`config.mk`:
```
export PLATFORM = ihp-sg13g2
export DESIGN_NAME = knot2_sig_compactor
export DESIGN_NICKNAME = d
export VERILOG_FILES = /design/src/rtl/knot2_sig_pkg.sv /design/src/rtl/knot2_misr.sv /design/src/rtl/knot2_sig_compactor.sv
export SDC_FILE = /design/constraint.sdc
export NUM_CORES = 1
export LEC_CHECK = 0
export ABC_AREA = 1
export ABC_CLOCK_PERIOD_IN_PS = 1250
export BUFFER_PORTS_ARGS = -buffer_cell sg13g2_buf_4
export CAP_MARGIN = 20
export CORE_UTILIZATION = 52
export CTS_CLUSTER_SIZE = 4
export DETAILED_ROUTE_END_ITERATION = 16
export PLACE_DENSITY_LB_ADDON = 0.1
export SLEW_MARGIN = 20
export SYNTH_ARGS = -nofsm -noshare
export SYNTH_HDL_FRONTEND = slang
export SYNTH_SLANG_ARGS = --single-unit
export TNS_END_PERCENT = 20
```
`constraint.sdc`:
```
create_clock -name clk -period 1.25 [get_ports clk]
set_clock_uncertainty 0.15 [all_clocks]
set_input_delay 0.125 -clock clk [delete_from_list [all_inputs] [get_ports clk]]
set_output_delay 0.125 -clock clk [all_outputs]
set_load 0.03 [all_outputs]
```
`src/rtl/knot2_sig_pkg.sv`:
```
// Shared types and default parameters for the knot2 signature compactor.
// Optional output sig_parity is enabled by defining KNOT2_SIG_PARITY_EN.
package knot2_sig_pkg;

  localparam int unsigned      DEF_IN_W  = 9;
  localparam int unsigned      DEF_SIG_W = 16;
  localparam int unsigned      DEF_LEN_W = 8;
  localparam logic [15:0]      DEF_POLY  = 16'h1021;

  typedef enum logic [1:0] {
    ST_IDLE = 2'd0,
    ST_RUN  = 2'd1,
    ST_DONE = 2'd2
  } state_e;

endpackage

```
`src/rtl/knot2_misr.sv`:
```
// Multiple-input signature register: load a seed, or shift with polynomial
// feedback and fold in one input vector per enabled cycle.
module knot2_misr
  import knot2_sig_pkg::*;
#(
  parameter int unsigned       IN_W  = DEF_IN_W,
  parameter int unsigned       SIG_W = DEF_SIG_W,
  parameter logic [SIG_W-1:0]  POLY  = SIG_W'(DEF_POLY)
) (
  input  logic             clk,
  input  logic             rst,
  input  logic             i_load,
  input  logic             i_en,
  input  logic [SIG_W-1:0] i_load_value,
  input  logic [IN_W-1:0]  i_data,
  output logic [SIG_W-1:0] o_sig
);

  logic [SIG_W-1:0] r_sig;
  logic [SIG_W-1:0] w_fb;
  logic [SIG_W-1:0] w_next;

  // The x^SIG_W term is implicit: it is the bit shifted out of the MSB.
  assign w_fb   = r_sig[SIG_W-1] ? POLY : '0;
  assign w_next = {r_sig[SIG_W-2:0], 1'b0} ^ w_fb ^ SIG_W'(i_data);

  // NOTE: sequential state uses non-blocking assignments so every register
  // samples pre-edge values, independent of process ordering.
  always_ff @(posedge clk) begin
    if (!rst) begin
      r_sig <= '0;
    end else if (i_load) begin
      r_sig <= i_load_value;
    end else if (i_en) begin
      r_sig <= w_next;
    end
  end

  assign o_sig = r_sig;

endmodule

```
`src/rtl/knot2_sig_compactor.sv`:
```
// Capture FSM and counters around knot2_misr; compacts len samples of y_in.
// Define KNOT2_SIG_PARITY_EN to add the sig_parity output.
module knot2_sig_compactor
  import knot2_sig_pkg::*;
#(
  parameter int unsigned       IN_W  = DEF_IN_W,
  parameter int unsigned       SIG_W = DEF_SIG_W,
  parameter logic [SIG_W-1:0]  POLY  = SIG_W'(DEF_POLY),
  parameter int unsigned       LEN_W = DEF_LEN_W
) (
  input  logic             clk,
  input  logic             rst,
  input  logic             start,
  input  logic [LEN_W-1:0] len,
  input  logic [SIG_W-1:0] seed,
  input  logic             abort,
  input  logic [IN_W-1:0]  y_in,
  input  logic             y_valid,
  output logic             busy,
  output logic             sig_valid,
  output logic [SIG_W-1:0] signature,
  output logic [LEN_W-1:0] cap_count
`ifdef KNOT2_SIG_PARITY_EN
  ,
  output logic             sig_parity
`endif
);

  state_e           r_state;
  state_e           w_state_nxt;
  logic [LEN_W-1:0] r_remaining;
  logic [LEN_W-1:0] r_cap_count;
  logic             w_load;
  logic             w_en;

  // NOTE: every always_comb output gets a default first, so no path through
  // the case statement can leave one unassigned and infer a latch.
  always_comb begin
    w_state_nxt = r_state;
    w_load      = 1'b0;
    w_en        = 1'b0;
    unique case (r_state)
      ST_IDLE: begin
        if (start) begin
          w_load      = 1'b1;
          w_state_nxt = (len == '0) ? ST_DONE : ST_RUN;
        end
      end
      ST_RUN: begin
        if (abort) begin
          w_state_nxt = ST_IDLE;
        end else if (y_valid) begin
          w_en = 1'b1;
          if (r_remaining == LEN_W'(1)) w_state_nxt = ST_DONE;
        end
      end
      ST_DONE: begin
        // start doubles as acknowledge-and-restart; abort wins if both pulse.
        if (abort) begin
          w_state_nxt = ST_IDLE;
        end else if (start) begin
          w_load      = 1'b1;
          w_state_nxt = (len == '0) ? ST_DONE : ST_RUN;
        end
      end
      default: w_state_nxt = ST_IDLE;
    endcase
  end

  always_ff @(posedge clk) begin
    if (!rst) begin
      r_state     <= ST_IDLE;
      r_remaining <= '0;
      r_cap_count <= '0;
    end else begin
      r_state <= w_state_nxt;
      if (w_load) begin
        r_remaining <= len;
        r_cap_count <= '0;
      end else if (w_en) begin
        r_remaining <= r_remaining - LEN_W'(1);
        r_cap_count <= r_cap_count + LEN_W'(1);
      end
    end
  end

  knot2_misr #(
    .IN_W  (IN_W),
    .SIG_W (SIG_W),
    .POLY  (POLY)
  ) u_misr (
    .clk          (clk),
    .rst          (rst),
    .i_load       (w_load),
    .i_en         (w_en),
    .i_load_value (seed),
    .i_data       (y_in),
    .o_sig        (signature)
  );

  assign busy      = (r_state == ST_RUN);
  assign sig_valid = (r_state == ST_DONE);
  assign cap_count = r_cap_count;

`ifdef KNOT2_SIG_PARITY_EN
  assign sig_parity = ^signature;
`endif

endmodule
```
==> results of run 1 <==
-- cell type report --
cell class / count / area (um2)
timing repair buffer: 125 / 1710
sequential: 34 / 1670
multi-input combinational: 144 / 1440
fill: 174 / 573
tie: 34 / 247
inverter: 24 / 147
clock buffer: 9 / 131
clock inverter: 6 / 32.7
-- worst max-delay path, cell delays in order, from the launching register on --
cell and delay [ps]:
dfrbpq_2 220, inv_4 30, nor3_2 120, buf_1 120, nand2_2 80, inv_2 70
nand2_1 110, or2_1 160, a21oi_2 100
-- repair_timing --
action                                  CTS  global route
endpoints found under the hold margin    24             0
pin swaps                                 0             8
endpoints found under the setup margin    2            33
resized for setup                         1            22
setup buffers                             0             7
gates cloned                              0             0
hold buffers                             31             0
-- cell families (layout without fill, tap and decap cells) --
kind of cell    count (synthesis)  after routing  share of synthesized area
flops                          34             34                      0.508
xor+xnor                       12             12                     0.0531
buf+inv                        32            164                     0.0675
other cells                     1             34                    0.00221
compound gates                 58             58                      0.183
simple gates                   74             74                      0.187
-- report_power, final --
part	switching [uW]	internal, uW	total, uW
Combinational	251	256	507
Clock	296	278	575
Sequential	42.2	1550	1590
-- per-stage QoR --
| step | TNS (ps) | power, uW | hold slack, ps |
|---|---|---|---|
| after global routing | -1280 | 2760 | 31.2 |
| after floorplan | 0 | 1800 | 89.5 |
| final | -118 | 2680 | 44.1 |
| after global placement | 0 | 1970 | 157 |
| after detailed placement | -10.2 | 1980 | 161 |
| after CTS | 0 | 2590 | 32.0 |
-- layer usage --
layer   up-vias  routed length (um)
Metal1     1036                   -
Metal2      966                5270
Metal3      161                3470
Metal4        2                1160
Metal5        -                   2
-- synthesized netlist by cell type --
library cell,count
nand2b_1,3
buf_1,2
nand2_2,1
nand4_1,3
buf_4,2
buf_2,4
tiehi,1
nand2_1,23
a22oi_1,13
nand3_1,3
and2_1,1
a21oi_1,21
nor3_1,8
inv_2,3
dfrbpq_1,34
xor2_1,3
o21ai_1,14
xnor2_1,9
nor2_1,22
or2_1,1
a221oi_1,8
inv_1,20
nor2b_1,6
inv_4,1
a21o_1,2
nor4_1,1
nor3_2,2
-- registers in the layout (all words and copies together) (netlist names) --
signal / cells
cap_count: 8
r_remaining: 8
r_state: 2
u_misr.o_sig: 16
-- worst paths after layout --
path	slack, ps	endpoint	from
max	-30	r_remaining[7]	r_state[0]
max reg2reg	-30	r_remaining[7]	r_state[0]
min	40	u_misr.o_sig[8]	y_in[8]
min reg2reg	180	cap_count[1]	cap_count[1]
==> flow_summary.toml, run 1 <==
[status]
status = "complete, but fails checks"
violations = "negative setup slack"

[sta]
fin_ws_ps = -33.1
slew_headroom = 0.910
worst_pin_slew_ps = 226
fmax_ghz = 0.779
setup_viol = 7
fanout_violations = 0
period_share = 1.03
hold_viol_final = 0
drv_slew = 0
grt_setup_unrepaired = "true"
min_period_ps = 1280

[placement]
portBuffers = 63
dp_hpwl_um = 6030
dp_slack_ps = -10.2
post_dp_cell_area_um2 = 4540
place_inst = 323
gp_congestion = 0.497

[grt]
antenna_found_initial = 0
grt.busiest_layer = "Metal2"
gr-total-overflow = 0
metal2_usage = 0.277
grt.metal3_usage = 0.125
grt_pass1_vias = 1988
grtUsageTotal = 0.0966
grt_pass1_wl_um = 13300
grt_max_degree = 9
grt_use_metal4 = 0.00405

[synthesis]
ys_seq_area_frac = 0.508
synth_top_area_share = 0.508
postSynthCellCount = 211
ys_types = 27
yosys_warnings = 1
synth.cell_area_um2 = 3280
synth-seq-cells = 34
synthTopCellsByArea = "dfrbpq_1 51%, a21oi_1 5.8%, nand2_1 5.1%"
synth_top_area_cell = "dfrbpq_1"
avgSynthCellArea_um2 = 15.6

[finish]
fin_area_um2 = 5380
num-nets-final = 410
utilization = 0.904
n_antenna_cell = 0
final_common_cell = "buf_4"
layout-drive-gt1-share = 0.266
final_cell_mix = "74 x buf_4, 34 x tiehi, 32 x dfrbpq_1, 31 x dlygate4sd3_1, 25 x inv_1"
fin_cells = 376
syn2layout_area_growth_pct = 63.8

[die]
io_pins = 64
die_h_um = 114
n_tap_cell = 0
rows = 20
core_area_um2 = 5950
die_w_um = 114
dieArea_um2 = 13100
start_util = 0.552

[detailed_routing]
vias_per_cell = 5.76
wirelength_um = 9900
ant_nets = 0
drc_errors = 0
drt_iter0_markers = 251
first_pass_iters = 4
post_drt_wl_per_cell_um = 26.3
vias = 2165

[clock_network]
cts_max_level = 3
clk_pin_slew_ps = 50
insertion_delay_ps = 230
cts_tree = "built"
cts_buffers = 9
root_buffer = "buf_4"
clock_path_buffers = 2
cts_sinks = 34

[power_and_ir_drop]
ir_drop_mv = 8.89
p_per_area_nw_per_um2 = 497
cellLeakagePower_uw = 0.0900

[critical_path]
crit_type = "register to register"
worst_ep_required_time_ps = 1210
critPathMaxFanout = 5
reg2reg_depth = 8
start_kind = "register"
crit_arrival_ps = 1240
setup.worst_path.end_class = "register"

[run]
maxCapViolations = 0

[min_path]
min_path_cells = 4
min_path_type = "input port to register"
Power figures use the tool's default switching activity.
==> run 2, diff against run 1 <==
Settings changed: PLACE_DENSITY set to 0.86, PLACE_DENSITY_LB_ADDON 0.1 to not set.
==> flow_summary.toml, run 2 (synthesized netlist as in run 1, its figures left out) <==
[grt]
antenna_found_initial = 0
grt_pass1_wl_um = 14500
gr-total-overflow = 0
grt_max_degree = 9
grt_pass1_vias = 2148
grtUsageTotal = 0.104

[critical_path]
critPathMaxFanout = 3
setup.worst_path.end_class = "register"
crit_arrival_ps = 1230
worst_ep_required_time_ps = 1200
start_kind = "register"
crit_type = "register to register"

[die]
dieArea_um2 = 13100
die_w_um = 114
n_tap_cell = 0
io_pins = 64
start_util = 0.552
core_area_um2 = 5950
die_h_um = 114
rows = 20

[sta]
slew_headroom = 0.917
drv_slew = 0
fmax_ghz = 0.784
min_period_ps = 1280
hold_viol_final = 0
worst_pin_slew_ps = 208
grt_setup_unrepaired = "true"
period_share = 1.02
hold_ws_ps = 21.8
fanout_violations = 0
setup_tns_ps = -44.9
fin_ws_ps = -25.4
setup_viol = 3

[min_path]
min_path_type = "input port to register"

[finish]
final_cell_mix = "77 x buf_4, 34 x tiehi, 32 x dfrbpq_1, 29 x dlygate4sd3_1, 26 x inv_1"
fillers = 171
register_area_um2 = 1670
n_antenna_cell = 0
utilization = 0.893
num-nets-final = 404
multi_input_area_um2 = 1430
layout-drive-gt1-share = 0.268
fin_area_um2 = 5320
syn2layout_area_growth_pct = 62.0
final_common_cell = "buf_4"
largest_reg_flops = 16

[detailed_routing]
ant_nets = 0
drc_errors = 0
vias = 2190
vias_per_cell = 5.92
post_drt_wl_per_cell_um = 26.5
first_pass_iters = 4
drt_iter0_markers = 182
wirelength_um = 9820

[clock_network]
clock_path_buffers = 2
root_buffer = "buf_4"
insertion_delay_ps = 230
cts_tree = "built"
cts_sinks = 34
cts_max_level = 3
clk_pin_slew_ps = 40
cts_buffers = 9

[placement]
dp_hpwl_um = 5950
post_dp_cell_area_um2 = 4520
portBuffers = 63
gp_congestion = 0.524

[run]
maxCapViolations = 0

[power_and_ir_drop]
p_per_area_nw_per_um2 = 498
design_power_total_uw = 2650
cellLeakagePower_uw = 0.0962
ir_drop_mv = 3.82

[status]
violations = "negative setup slack"
status = "complete, but fails checks"
-- run 2: layout make-up --
cell class              count  area share
flip-flops and latches     34       0.314
multi-input cells         144       0.270
repair buffers            119       0.312
tie cells                  34      0.0464
clock buffers               9      0.0246
clock inverters             6     0.00614
inverters                  24      0.0273
-- run 2: metal layers --
metal | track usage | wire length [um]
Metal4 | 0.00994 | 1100
Metal5 | 0 | 34
Metal3 | 0.136 | 3580
Metal2 | 0.288 | 5110
-- run 2: worst paths after layout --
| kind | slack [ps] | depth (start not counted) | startpoint | endpoint |
|---|---|---|---|---|
| min reg2reg | 180 | 2 | u_misr.o_sig[10] | u_misr.o_sig[10] |
| max | -30 | 7 | r_state[0] | cap_count[7] |
| min | 20 | 4 | len[4] | r_remaining[4] |
| max reg2reg | -30 | 7 | r_state[0] | cap_count[7] |
-- run 2: power breakdown --
part	total, uW	switching (uW)	internal (uW)
Sequential	1590	40.7	1550
Clock	559	281	278
Combinational	497	251	247
-- run 2: worst max-delay path: stages (launching register included) --
cell and delay, ps:
dfrbpq_2 210, inv_4 30, nor3_2 140, nand3_1 170
nor3_2 140, nand3_1 140, nand2b_1 80, nor2b_1 100
-- run 2: timing repair --
item,in CTS,in global routing
setup endpoints to repair,5,31
cloned,0,0
gates resized for setup,1,19
hold endpoints to repair,22,0
pin swaps,1,9
setup buffers,2,6
hold buffers,29,0
-- run 2: stage by stage --
step	setup WS, ps	cells
after floorplan	53.0	244
after global placement	53.4	318
after detailed placement	-13.7	318
after CTS	3.10	364
after global routing	-88.4	370
final	-25.4	370
==> run 3, diff against run 2 <==
Settings changed: CORE_UTILIZATION 52 to 45, PLACE_DENSITY 0.86 to 0.76.
==> flow_summary.toml, run 3 (synthesized netlist as in run 1, its figures left out) <==
[grt]
gr-total-overflow = 0
grt_max_degree = 9
grtUsageTotal = 0.0808
grt_pass1_vias = 1900
antenna_found_initial = 0
grt_pass1_wl_um = 12400

[critical_path]
reg2reg_depth = 7
ff2ff_setup_slack_ps = -30
reg2reg_from = "r_state[0]"
crit_type = "register to register"
crit_path_end = "cap_count[7]"
crit_path_cell_trace = "inv_4, nor3_2, nand3_1, nor3_2, nand3_1, nand2b_1, nor2b_1"
cp_slowest_cell = "dfrbpq_2"
reg2reg_to = "cap_count[7]"
start_kind = "register"
critPathMaxFanout = 5
cp-startpoint = "r_state[0]"
cp_slowest_stage_delay_ps = 210
setup.worst_path.end_class = "register"
worst_ep_required_time_ps = 1200
crit_arrival_ps = 1240

[finish]
final_common_cell = "buf_4"
num-nets-final = 408
final_cell_mix = "74 x buf_4, 34 x tiehi, 31 x dfrbpq_1, 28 x dlygate4sd3_1, 25 x inv_1"
largest_reg_flops = 16
fin_cells = 374
n_antenna_cell = 0
fillers = 303
layout-drive-gt1-share = 0.270
syn2layout_area_growth_pct = 62.1
fin_area_um2 = 5320

[sta]
min_period_ps = 1280
fanout_violations = 0
setup_tns_ps = -34.9
grt_setup_unrepaired = "true"
period_share = 1.03
hold_viol_final = 0
fin_ws_ps = -34.9
fmax_ghz = 0.778
setup_viol = 1
drv_slew = 0
worst_pin_slew_ps = 165
slew_headroom = 0.934

[placement]
gp_congestion = 0.496
dp_hpwl_um = 5930
portBuffers = 63
dp_slack_ps = 11.6
place_inst = 321
post_dp_cell_area_um2 = 4570

[clock_network]
cts_tree = "built"
cts_buffers = 9
clk_pin_slew_ps = 40
root_buffer = "buf_4"
insertion_delay_ps = 220
clock_path_buffers = 2
cts_max_level = 3
cts_sinks = 34

[detailed_routing]
first_pass_iters = 4
drt_iter0_markers = 102
metal3_length_um = 3010
wl_metal2_um = 4960
wirelength_um = 8330
post_drt_wl_per_cell_um = 22.3
vias = 1973
drc_errors = 0
dr_wl_metal4_um = 357
ant_nets = 0
vias_per_cell = 5.28

[die]
n_tap_cell = 0
die_h_um = 120
io_pins = 64
dieArea_um2 = 14500
die_w_um = 120
start_util = 0.465
rows = 22
core_area_um2 = 7070

[status]
violations = "negative setup slack"
status = "complete, but fails checks"

[power_and_ir_drop]
power.share.combinational = 0.181
p_int_uw = 2070
p_switching_uw = 529
pwr-share-clk = 0.209
seqPwrFrac = 0.611
switching_share = 0.203
p_per_area_nw_per_um2 = 489
ir_drop_mv = 4.08
cellLeakagePower_uw = 0.156

[run]
maxCapViolations = 0

[min_path]
min_path_type = "input port to register"
hp-start = "len[4]"
[run 3: layer usage]
| metal | track usage | part of all wire | vias to the layer above |
|---|---|---|---|
| Metal1 | - | - | 1038 |
| Metal2 | 0.224 | 0.60 | 877 |
| Metal3 | 0.112 | 0.36 | 58 |
| Metal4 | 0.00132 | 0.043 | 0 |
| Metal5 | 0 | 0 | - |
[run 3: critical path: cells and delay by family (launching register included)]
| family | cells | cell delay [ps] |
|---|---|---|
| flip-flops | 1 | 210 |
| AND/OR/NAND/NOR | 6 | 780 |
| buffers and inverters | 1 | 30 |
[run 3: worst min path at each step]
stage                        to  slack [ps]  cells past startpoint
6_report         r_remaining[4]          20                      4
5_1_grt              r_state[1]           4                      4
4_1_cts              r_state[1]           5                      4
3_5_place_dp    u_misr.o_sig[0]         160                      3
3_3_place_gp   u_misr.o_sig[13]         160                      2
2_1_floorplan   u_misr.o_sig[9]          90                      2
[run 3: what timing repair did]
action | 4_1_cts | 5_1_grt
pin swaps | 0 | 10
setup buffers | 0 | 10
endpoints found under the hold margin | 21 | 0
hold buffers | 28 | 0
resized for setup | 1 | 16
endpoints found under the setup margin | 1 | 30
[run 3: per-stage QoR]
| step | hold WS, ps | utilization | power [uW] |
|---|---|---|---|
| after global placement | 162 | 0.647 | 1980 |
| after detailed placement | 160 | 0.647 | 1990 |
| after global routing | 3.86 | 0.753 | 2710 |
| final | 17.4 | 0.753 | 2600 |
| after floorplan | 89.5 | - | 1800 |
| after CTS | 5.06 | 0.735 | 2590 |
[run 3: power groups by stage]
stage / sequential (uW) / clock (uW) / combinational, uW
6_report: 1590 / 543 / 470
5_1_grt: 1590 / 609 / 509
4_1_cts: 1590 / 559 / 442
3_5_place_dp: 1600 / 0 / 384
3_3_place_gp: 1600 / 0 / 381
2_1_floorplan: 1630 / 0 / 169
[run 3: area by class of cell]
type                    count  area, um2  share of cell area
clock buffers               9        131              0.0245
inverters                  24        147              0.0276
multi-input cells         144       1410               0.266
clock inverters             6       32.7             0.00614
repair buffers            123       1680               0.316
tie cells                  34        247              0.0464
flip-flops and latches     34       1670               0.314
